===== src/rtl/sp_bram_arb2.sv =====
// sp_bram_arb2: two-requester arbiter in front of a single-port no-change block RAM
module sp_bram_arb2 #(
    parameter int G_ADDR  = 6,
    parameter int G_WIDTH = 16,
    parameter bit G_RR    = 1'b1
) (
    input  logic               clk,
    input  logic               rst_n,
    input  logic               req_a,
    input  logic               we_a,
    input  logic [G_ADDR-1:0]  addr_a,
    input  logic [G_WIDTH-1:0] wdata_a,
    output logic               gnt_a,
    output logic               rvalid_a,
    output logic [G_WIDTH-1:0] rdata_a,
    input  logic               req_b,
    input  logic               we_b,
    input  logic [G_ADDR-1:0]  addr_b,
    input  logic [G_WIDTH-1:0] wdata_b,
    output logic               gnt_b,
    output logic               rvalid_b,
    output logic [G_WIDTH-1:0] rdata_b,
    output logic               mem_we,
    output logic [G_ADDR-1:0]  mem_addr,
    output logic [G_WIDTH-1:0] mem_din,
    input  logic [G_WIDTH-1:0] mem_dout
);
    logic last_b;
    // A takes contention under fixed priority or when B was served last; granted port drives the RAM
    always_comb begin
        gnt_a    = rst_n && req_a && (!req_b || !G_RR || last_b);
        gnt_b    = rst_n && req_b && !gnt_a;
        mem_we   = gnt_a ? we_a : gnt_b ? we_b : 1'b0;
        mem_addr = gnt_a ? addr_a : gnt_b ? addr_b : '0;
        mem_din  = gnt_a ? wdata_a : gnt_b ? wdata_b : '0;
    end
    // remember the last winner and tag accepted reads for the cycle their data appears
    always_ff @(posedge clk or negedge rst_n) begin
        if (!rst_n) begin
            last_b   <= 1'b1;
            rvalid_a <= 1'b0;
            rvalid_b <= 1'b0;
        end else begin
            if (gnt_a || gnt_b) last_b <= gnt_b;
            rvalid_a <= gnt_a && !we_a;
            rvalid_b <= gnt_b && !we_b;
        end
    end
    assign rdata_a = mem_dout;
    assign rdata_b = mem_dout;
endmodule


===== config.mk =====
export PLATFORM = ihp-sg13g2
export DESIGN_NAME = sp_bram_arb2
export DESIGN_NICKNAME = d
export VERILOG_FILES = /design/src/rtl/sp_bram_arb2.sv
export SDC_FILE = /design/constraint.sdc
export NUM_CORES = 1
export LEC_CHECK = 0
export BUFFER_PORTS_ARGS = -buffer_cell sg13g2_buf_4
export CAP_MARGIN = 20
export CELL_PAD_IN_SITES_DETAIL_PLACEMENT = 1
export CELL_PAD_IN_SITES_GLOBAL_PLACEMENT = 1
export CORE_MARGIN = 30
export CORE_UTILIZATION = 19
export CTS_CLUSTER_SIZE = 7
export DETAILED_ROUTE_END_ITERATION = 6
export PLACE_DENSITY_LB_ADDON = 0.1
export RECOVER_POWER = 25
export SLEW_MARGIN = 0
export SYNTH_ARGS = -nofsm -noshare
export SYNTH_HDL_FRONTEND = slang
export SYNTH_SLANG_ARGS = --single-unit

===== constraint.sdc =====
create_clock -name clk -period 2.4 [get_ports clk]
set_input_delay 0.48 -clock clk [delete_from_list [all_inputs] [get_ports clk]]
set_output_delay 0.48 -clock clk [all_outputs]
set_load 0.005 [all_outputs]

# --- After elaboration in Yosys (flattened, before gate mapping) ---
# Cells that the tools add are included.
word_totals:
  ff_bits: 3
  input_bits: 66
  output_inout_bits: 59
  wordCells: 21
classes:
  mux: 6
  n_reduce_logical: 12
ops:
  columns: ["cell", "n"]
  rows:
  - ["16-bit two-way mux", 2]
  - ["6-bit two-way mux", 2]
  - ["1-bit logical AND", 6]
  - ["1-bit zero test", 4]
  - ["1-bit logical OR", 2]
  - ["1-bit two-way mux", 2]

# --- Depth between registers and ports, before layout ---
# Gate-level depths: netlist of the first run.
logic_depth:
  depth_word: 7
  mapped_depth: 5
  ltp_nobuf: 3

# --- Worst setup path after synthesis of the first run ---
# No wires, ideal clock.
synth_timing:
  path_type: "input port to output port"
  startpoint: "input port req_a"
  endpoint: "output port mem_addr[0]"
  arrival_ns: 0.978
  required_time_ns: 1.920
  slack_ns: 0.942
  path_stages: 5
  n_path_buf: 2
  cell_sequence: "buf_8 nor2b_2 nand2b_2 buf_8 o21ai_1"
synth_between:
  elab_chain_cells: 6
synth_rtl:
  columns: ["item", "line", "rtl"]
  rows:
  - ["from (decl)", "9", "input logic req_a,"]
  - ["1-bit logical AND (*) (2 in a row)", "31", "gnt_a = rst_n && req_a && (!req_b || !G_RR || last_b);"]
  - ["1-bit zero test", "32", "gnt_b = rst_n && req_b && !gnt_a;"]
  - ["1-bit logical AND", "32", null]
  - ["6-bit two-way mux", "34", "mem_addr = gnt_a ? addr_a : gnt_b ? addr_b : '0;"]
  - ["6-bit two-way mux (*)", "34", null]
  - ["to (decl)", "24", "output logic [G_ADDR-1:0] mem_addr,"]
# Mark *: on every way between the ends. The rest lies on a longest branch, timed or not.

# --- Worst setup path after layout of the first run ---
layout_timing:
  startpoint: "input port rst_n"
  endpoint: "output port mem_din[15]"
layout_between:
  elab_chain_cells: 6
  word_cells_on_any_way: 7
  classes_between: "mux (2); reduce/logical (5)"
layout_rtl:
  columns: ["item", "line", "rtl"]
  rows:
  - ["from (decl)", "8", "input logic rst_n,"]
  - ["1-bit logical AND (2 in a row)", "31", null]
  - ["1-bit zero test", "32", null]
  - ["1-bit logical AND", "32", null]
  - ["16-bit two-way mux", "35", "mem_din = gnt_a ? wdata_a : gnt_b ? wdata_b : '0;"]
  - ["16-bit two-way mux (*)", "35", null]
  - ["to (decl)", "25", "output logic [G_WIDTH-1:0] mem_din,"]
# Marks and branches as above.

==> out/metrics.cfg, run 1 <==
[status]
outcome = complete, no violations

[power_and_ir_drop]
p_sw_uw = 80.1
power.share.sequential = 0.265
power_density_mw_per_mm2 = 134
clkPwrFrac = 0.221
switching_share = 0.280
internal-power_uw = 206
leakagePower_uw = 0.265
comb_power_share = 0.514
ir_worst_vdd_uv = 588

[floorplan]
pin_count = 125
core_mm2 = 0.00640
start_util = 0.194
die_area_mm2 = 0.0198
die_w_um = 141
tap_cells = 0
rows = 21
fp.dieH_um = 141

[sta]
max-slew-margin-rel = 0.931
worstMarginPinSlew_ns = 0.172
fmax_ghz = 0.566
fin_skew_ns = 0.000327
report.final.slew_viol_count = 0
finalCritPeriodShare = 0.737
rsz0062_at_grt = no
drv_fanout = 0
setup_slack_ns = 0.632
setup-violations-final = 0
fin_crit_ns = 1.77
finalSetupTns_ns = 0
hold_viol = 0

[run]
max_cap_viol_count = 0

[yosys]
yosysWarnings = 1
synth_top_area_share = 0.234
syn_nets = 193
synthCells = 127
synth_top_area_cell = buf_1
yosys_register_bits = 3
synth_cell_type_count = 12
synthTopCellsByArea = buf_1 23%, nand4_1 20%, o21ai_1 18%
synth_area_mm2 = 0.00124
yosysSeqAreaShare = 0.118
syn_avg_cell_area_um2 = 9.79

[worst_setup_path]
crit_fanout = 8
reg2reg_from = last_b
crit_path_cell_trace = buf_1 -> buf_1 -> buf_1 -> nand4_1 -> o21ai_1 -> buf_4
crit_type = primary input to output pin
r2r_end = rvalid_a
ff2ff_path_depth = 4
r2r_slack_ns = 1.48
arrival_ns = 1.29
slowest_delay_ns = 0.19
end_kind = output pin
cp.required_ns = 1.92
critPathCapture = mem_din[15]
slowest_stage = buf_1
crit_path_frequent_cell = buf_1
critPathTopFamily = buffers and inverters
critical_path_buf_inv_count = 4
crit_path_start = rst_n
path_depth = 6
cp-start-kind = primary input

[routing]
vias = 978
drt-initial-drc-count = 30
route.detailed.drc = 0
viasPerCell = 5.46
wire_per_inst_um = 33.5
ant_nets = 0
drtPass1Iterations = 4
wl_um = 6000

[global_routing]
gr-total-overflow = 0
grt_max_degree = 9
grt_pass1_wl_um = 8580
grt_pass1_vias = 1112
antenna_found_initial = 0
grt_use_total = 0.0401

[final_layout]
fillers = 516
final_cell_mix = 76 x buf_4, 27 x nand2_1, 24 x o21ai_1, 23 x nand4_1, 17 x buf_1
area_delta_synth_final_pct = 71.7
layout.nets = 246
num_antenna_cells = 0
drive_gt1_frac = 0.436
layout_commonest_cell = buf_4

[clock_network]
cts_buffers = 3
cts_tree = done
clock-sinks = 3
cts_setup_buffers = 0
ctsResizeCount = 0
cts_buffer_depth = 2
h-tree-depth = 1
insertion_delay_ns = 0.15
clockRootBuffer = buf_4
hold_buffers = 0
clk_pin_slew_ns = 0.03

[hold_path]
hp-class = flop to flop

[place]
dp_hpwl_um = 5420
numPortBuffers = 76
gp_congestion = 0.552
place_ws_ns = 0.649

per-stage QoR:
stage,total power (uW),util,cell area [um2],hold WS (ns),std cells
final,286,0.333,2130,0.329,179
after global routing,306,0.333,2130,0.357,179
after CTS,293,0.334,2140,0.332,179
after detailed placement,228,0.327,2090,0.324,175
after global placement,226,0.327,2090,0.318,175
after floorplan,144,-,1240,0.293,127
area by class of cell:
class | instances | area [um2] | share of cell area
clock buffers | 3 | 43.5 | 0.0204
repair buffers | 92 | 1210 | 0.568
flip-flops and latches | 3 | 147 | 0.0689
clock inverters | 1 | 5.44 | 0.00255
multi-input cells | 80 | 726 | 0.340
registers in the layout, indices dropped and copies added, names as in the netlist:
signal	count
rvalid_a	1
last_b	1
rvalid_b	1
worst min-delay path, delay by kind of cell, from the launching register on:
kind	cells	cell delay, ns
flip-flops	1	0.20
AND/OR/NAND/NOR	1	0.05
AO/OA/AOI/OAI	1	0.04
routing by layer:
layer,global-route usage,vias to the layer above,wire [um],part of all wire
Metal1,-,515,-,-
Metal2,0.0944,455,3100,0.52
Metal3,0.0683,8,2870,0.48
Metal4,0.000230,0,31,0.0052
Metal5,0,-,0,0
power groups by stage:
stage	combinational, uW	sequential, uW	clock, uW
floorplan	67.9	76.0	0
global placement	150	76.6	0
detailed placement	152	76.6	0
CTS	153	76.0	64.0
global route	163	76.2	66.9
finish	147	75.9	63.4
synthesized netlist by cell type:
cell,n
buf_1,40
buf_2,1
buf_8,3
dfrbpq_1,3
nand2_1,27
nand2b_2,1
nand4_1,23
nor2_1,1
nor2b_1,2
nor2b_2,1
nor3_1,1
o21ai_1,24
kinds of logic after synthesis:
family                 share of synthesized area
and+or+nand+nor                            0.409
AOI/OAI and AO/OA                          0.175
DFF                                        0.118
buffers and inverters                      0.298
worst min path at each step:
| stage | endpoint | cells past startpoint | slack (ns) | from |
|---|---|---|---|---|
| final | last_b | 2 | 0.33 | last_b |
| after global placement | last_b | 2 | 0.32 | last_b |
| after global routing | last_b | 1 | 0.36 | last_b |
| after detailed placement | last_b | 2 | 0.32 | last_b |
| after CTS | last_b | 2 | 0.33 | last_b |
| after floorplan | last_b | 2 | 0.29 | last_b |
Power figures use the tool's default switching activity.
==> run 2: changes to the inputs <==
--- a/config.mk
+++ b/config.mk
@@ -9,8 +9,9 @@
 export CAP_MARGIN = 20
 export CELL_PAD_IN_SITES_DETAIL_PLACEMENT = 1
 export CELL_PAD_IN_SITES_GLOBAL_PLACEMENT = 1
+export CORE_ASPECT_RATIO = 2
 export CORE_MARGIN = 30
-export CORE_UTILIZATION = 19
+export CORE_UTILIZATION = 16
 export CTS_CLUSTER_SIZE = 7
 export DETAILED_ROUTE_END_ITERATION = 6
 export PLACE_DENSITY_LB_ADDON = 0.1
==> constraint.sdc (replaced) <==
create_clock -name clk -period 1.5 [get_ports clk]
set_input_delay 0.3 -clock clk [delete_from_list [all_inputs] [get_ports clk]]
set_output_delay 0.3 -clock clk [all_outputs]
set_load 0.005 [all_outputs]
==> run 2 against run 1 <==
Register-to-register slack lost 0.75 ns. Global-route usage is essentially flat. Design area grew 2.0%. Critical path depth shrank 1. Routed wire length grew 9.5%. Sequential cell count is the same. Non-clock buffer count grew 3. Final cell count grew 1.7%. Via count grew 1.6%. Clock skew grew 0.0016 ns. Worst setup slack lost 0.52 ns. Critical endpoint is now mem_din[13].
==> out/metrics.cfg, run 2 (same netlist as run 1, synthesis figures left out) <==
[status]
outcome = complete, no violations

[hold_path]
hp-class = primary input to flop
min_from = we_a
whs_path_depth = 2  ; unchanged
min_to = rvalid_a

[sta]
rsz0062_at_grt = no
setup_slack_ns = 0.114  ; -0.518 ns
hold_viol = 0  ; unchanged
fin_skew_ns = 0.00194  ; +0.00162 ns
setup-violations-final = 0  ; unchanged
max-slew-margin-rel = 0.919  ; -0.0124
drv_fanout = 0  ; unchanged
fin_crit_ns = 1.39
worstMarginPinSlew_ns = 0.203  ; +0.0310 ns
finalSetupTns_ns = 0  ; unchanged
finalCritPeriodShare = 0.924
fmax_ghz = 0.722
report.final.slew_viol_count = 0  ; unchanged

[global_routing]
grt_max_degree = 9  ; unchanged
grt_use_total = 0.0401  ; about the same
antenna_found_initial = 0  ; unchanged
grt_pass1_wl_um = 9150  ; +6.6%
gr-total-overflow = 0  ; unchanged
grt_pass1_vias = 1099  ; -1.2%

[worst_setup_path]
r2r_slack_ns = 0.73  ; -0.75 ns
end_kind = output pin
arrival_ns = 1.09  ; -0.20 ns
slowest_stage = dfrbpq_1
cp.required_ns = 1.20  ; -0.72 ns
crit_fanout = 8  ; unchanged
critical_path_buf_inv_count = 2  ; -2
crit_path_cell_trace = nand2_1 -> buf_1 -> nand4_1 -> o21ai_1 -> buf_4
reg2reg_from = last_b
crit_type = flop to output pin
slowest_delay_ns = 0.21  ; +0.02 ns
cp-start-kind = flop
ff2ff_path_depth = 3  ; -1
r2r_end = rvalid_a
critPathTopFamily = buffers and inverters

[run]
max_cap_viol_count = 0  ; unchanged

[final_layout]
drive_gt1_frac = 0.462  ; +0.0258
layout_commonest_cell = buf_4
final_cell_mix = 78 x buf_4, 27 x nand2_1, 24 x o21ai_1, 23 x nand4_1, 16 x buf_1
layout.nets = 249  ; +1.2%
reg.largest.list = last_b (1), rvalid_a (1), rvalid_b (1)
num_antenna_cells = 0  ; unchanged
fillers = 597  ; +16%
area_delta_synth_final_pct = 75.2

[floorplan]
rows = 32  ; +52%
die_area_mm2 = 0.0226  ; +14%
core_mm2 = 0.00749  ; +17%
fp.dieH_um = 185  ; +31%
tap_cells = 0  ; unchanged
pin_count = 125  ; unchanged
die_w_um = 122  ; -13%
start_util = 0.166  ; -0.0282

[clock_network]
cts_tree = done
cts_setup_buffers = 0  ; unchanged
cts_buffers = 3  ; unchanged
h-tree-depth = 1  ; unchanged
clockRootBuffer = buf_4
insertion_delay_ns = 0.15  ; about the same
cts_buffer_depth = 2  ; unchanged
ctsResizeCount = 0  ; unchanged
clk_pin_slew_ns = 0.03  ; about the same
hold_buffers = 0  ; unchanged
clock-sinks = 3  ; unchanged

[place]
dp_hpwl_um = 5990  ; +11%
place_ws_ns = 0.122  ; -0.526 ns
numPortBuffers = 76  ; unchanged
gp_congestion = 0.571  ; +3.3%

[routing]
wire_per_inst_um = 36.1  ; +7.7%
viasPerCell = 5.46  ; about the same
wl_um = 6560  ; +9.5%
vias = 994  ; +1.6%
drtPass1Iterations = 4  ; unchanged
route.detailed.drc = 0  ; unchanged
drt-initial-drc-count = 31  ; +3.3%
ant_nets = 0  ; unchanged

[power_and_ir_drop]
power_density_mw_per_mm2 = 216  ; +61%
fin_total_pwr_uw = 469  ; +64%
leakagePower_uw = 0.332  ; +25%
ir_worst_vdd_uv = 701  ; +19%

-- run 2: routing by layer --
| metal | global-route usage | wire [um] |
|---|---|---|
| Metal2 | 0.110 | 3910 |
| Metal4 | 0.000831 | 10 |
| Metal3 | 0.0553 | 2640 |
| Metal5 | 0 | 0 |
-- run 2: worst register-to-register path: stages (launching register included) --
cell and delay (ns):
dfrbpq_1 0.21, nand2_1 0.15, nor2b_1 0.17, nor2b_1 0.11
-- run 2: report_power, final --
group          total [uW]  internal [uW]  switching, uW
sequential            122            117           4.87
clock                 102           74.5           27.1
combinational         245            143            103
-- run 2: worst max-delay path by stage --
| stage | start | to | slack [ns] | depth (start not counted) |
|---|---|---|---|---|
| after global routing | last_b | mem_din[5] | 0.01 | 5 |
| after floorplan | req_a | mem_addr[0] | 0.40 | 5 |
| final | last_b | mem_din[13] | 0.11 | 5 |
| after CTS | last_b | mem_din[3] | 0.09 | 5 |
| after global placement | req_a | mem_din[3] | 0.15 | 6 |
| after detailed placement | req_b | mem_din[3] | 0.12 | 6 |
-- run 2: per-stage QoR --
stage               area, um2  instances   util  hold WS, ns
global route             2180        182  0.291        0.278
finish                   2180        182  0.291        0.278
floorplan                1240        127      -        0.293
detailed placement       2130        178  0.285        0.341
global placement         2130        178  0.285        0.322
CTS                      2180        182  0.291        0.274
-- run 2: layout make-up --
type	count	area, um2	share of cell area
clock inverter	1	5.44	0.00250
sequential	3	147	0.0675
timing repair buffer	95	1260	0.577
clock buffer	3	43.5	0.0200
multi-input combinational	80	726	0.333
==> run 3: changes to the inputs <==
--- a/config.mk
+++ b/config.mk
@@ -9,9 +9,9 @@
 export CAP_MARGIN = 20
 export CELL_PAD_IN_SITES_DETAIL_PLACEMENT = 1
 export CELL_PAD_IN_SITES_GLOBAL_PLACEMENT = 1
-export CORE_ASPECT_RATIO = 2
-export CORE_MARGIN = 30
-export CORE_UTILIZATION = 16
+export CORE_MARGIN = 20
+export CORE_UTILIZATION = 17
+export CTS_BUF_LIST = sg13g2_buf_4 sg13g2_buf_8
 export CTS_CLUSTER_SIZE = 7
 export DETAILED_ROUTE_END_ITERATION = 6
 export PLACE_DENSITY_LB_ADDON = 0.1
==> run 3 against run 2 <==
Worst hold slack worse by 0.0045 ns. Critical path depth increased by 1. Worst setup slack improved by 0.011 ns. Sequential power about the same. Via count is 3.5% lower. Design area down 0.83%. Maximum frequency grew 0.81%. Clock skew down 0.00071 ns. Die area decreased by 30%. Largest power group unchanged. Routed wire length fell by 17%.
==> out/metrics.cfg, run 3 (same netlist as run 1, synthesis figures left out) <==
[worst_setup_path]
cp-start-kind = primary input
end_kind = output pin
r2r_slack_ns = 0.63  ; -0.10 ns
arrival_ns = 1.07  ; -0.02 ns
cp.required_ns = 1.20  ; about the same
crit_fanout = 8  ; unchanged
crit_type = primary input to output pin

[final_layout]
reg.largest.list = last_b (1), rvalid_a (1), rvalid_b (1)
fin_util = 0.320  ; +0.0295
layout.nets = 246  ; -1.2%
layout.cells.non_filler = 179  ; -1.6%
layout_commonest_cell = buf_4
fillers = 531  ; -11%
num_antenna_cells = 0  ; unchanged
design_area_mm2 = 0.00216  ; -0.83%
drive_gt1_frac = 0.464  ; +0.00215
final_cell_mix = 79 x buf_4, 27 x nand2_1, 24 x o21ai_1, 23 x nand4_1, 14 x buf_1
area_delta_synth_final_pct = 73.7

[clock_network]
clock-sinks = 3  ; unchanged
insertion_delay_ns = 0.15  ; about the same
h-tree-depth = 1  ; unchanged
cts_buffer_depth = 2  ; unchanged
ctsResizeCount = 0  ; unchanged
cts_tree = done
hold_buffers = 0  ; unchanged
clk_pin_slew_ns = 0.03  ; about the same
clockRootBuffer = buf_4
cts_buffers = 3  ; unchanged
cts_setup_buffers = 0  ; unchanged

[routing]
drt-initial-drc-count = 25  ; -19%
wl_um = 5460  ; -17%
vias = 959  ; -3.5%
viasPerCell = 5.36  ; -1.9%
ant_nets = 0  ; unchanged
drtPass1Iterations = 4  ; unchanged
route.detailed.drc = 0  ; unchanged
wire_per_inst_um = 30.5  ; -15%

[place]
numPortBuffers = 76  ; unchanged
gp_congestion = 0.574  ; +0.56%
dp_cells = 175  ; -1.7%
place_area_mm2 = 0.00211  ; -1.1%
dp_hpwl_um = 4890  ; -18%

[status]
outcome = complete, no violations

[sta]
finalSetupTns_ns = 0  ; unchanged
fmax_ghz = 0.728  ; +0.81%
hold_viol = 0  ; unchanged
fin_skew_ns = 0.00123  ; -0.000707 ns
max-slew-margin-rel = 0.927  ; +0.00812
fin_crit_ns = 1.37  ; -0.0111 ns
setup-violations-final = 0  ; unchanged
rsz0062_at_grt = no
finalCritPeriodShare = 0.916  ; -0.00741
drv_fanout = 0  ; unchanged
report.final.slew_viol_count = 0  ; unchanged
worstMarginPinSlew_ns = 0.183  ; -0.0204 ns

[power_and_ir_drop]
leakagePower_uw = 0.289  ; -13%
ir_worst_vdd_uv = 1030  ; +48%
power_density_mw_per_mm2 = 214  ; -0.54%

[floorplan]
fp.dieH_um = 126  ; -32%
rows = 21  ; -34%
die_w_um = 126  ; +2.6%
tap_cells = 0  ; unchanged
pin_count = 125  ; unchanged
die_area_mm2 = 0.0158  ; -30%
start_util = 0.184  ; +0.0183
core_mm2 = 0.00674  ; -10%

[global_routing]
antenna_found_initial = 0  ; unchanged
grt_use_total = 0.0473  ; +0.00719
grt_pass1_vias = 1111  ; +1.1%
grt_max_degree = 9  ; unchanged
gr-total-overflow = 0  ; unchanged
grt_pass1_wl_um = 8240  ; -9.9%

[hold_path]
hp-class = primary input to flop

[run]
max_cap_viol_count = 0  ; unchanged

run 3: cell count changes in the layout (fill, tap and decap cells not counted), sizes merged:
cell and delta:
buf -3
run 3: report_power, final:
part	internal (uW)	switching, uW
registers	117	4.24
clock network	74.5	27.8
logic	141	97.5
run 3: layer usage:
metal   wire, um  global-route usage  vias up
Metal5         0                   0        -
Metal4        18             0.00119        0
Metal3      2270              0.0703        9
Metal2      3170               0.125      435
Metal1         -                   -      515
run 3: stage by stage:
step                      total power, uW  hold slack (ns)  setup WS (ns)
after global placement                362            0.318          0.146
final                                 463            0.273          0.126
after CTS                             470            0.272          0.105
after detailed placement              365            0.332          0.108
after floorplan                       230            0.293          0.402
after global routing                  493            0.275         0.0450
run 3: area by class of cell:
cell class / instances / area [um2] / share of cell area
repair buffers: 92 / 1240 / 0.573
multi-input cells: 80 / 726 / 0.336
flip-flops and latches: 3 / 147 / 0.0681
clock buffers: 3 / 43.5 / 0.0202
clock inverters: 1 / 5.44 / 0.00252
run 3: critical path, cell delays in order:
cell      delay (ns)
buf_4           0.07
nor2b_2         0.09
nand2b_2        0.15
buf_1           0.17
o21ai_1         0.16
buf_4           0.13
run 3: path summary, 6_finish.rpt:
check,start,to,cells past startpoint
max,req_a,mem_addr[4],6
min reg2reg,last_b,last_b,2
min in group asynchronous,rst_n,rvalid_b,2
max in group asynchronous,rst_n,last_b,2
min,we_a,rvalid_a,2
max reg2reg,last_b,rvalid_a,4
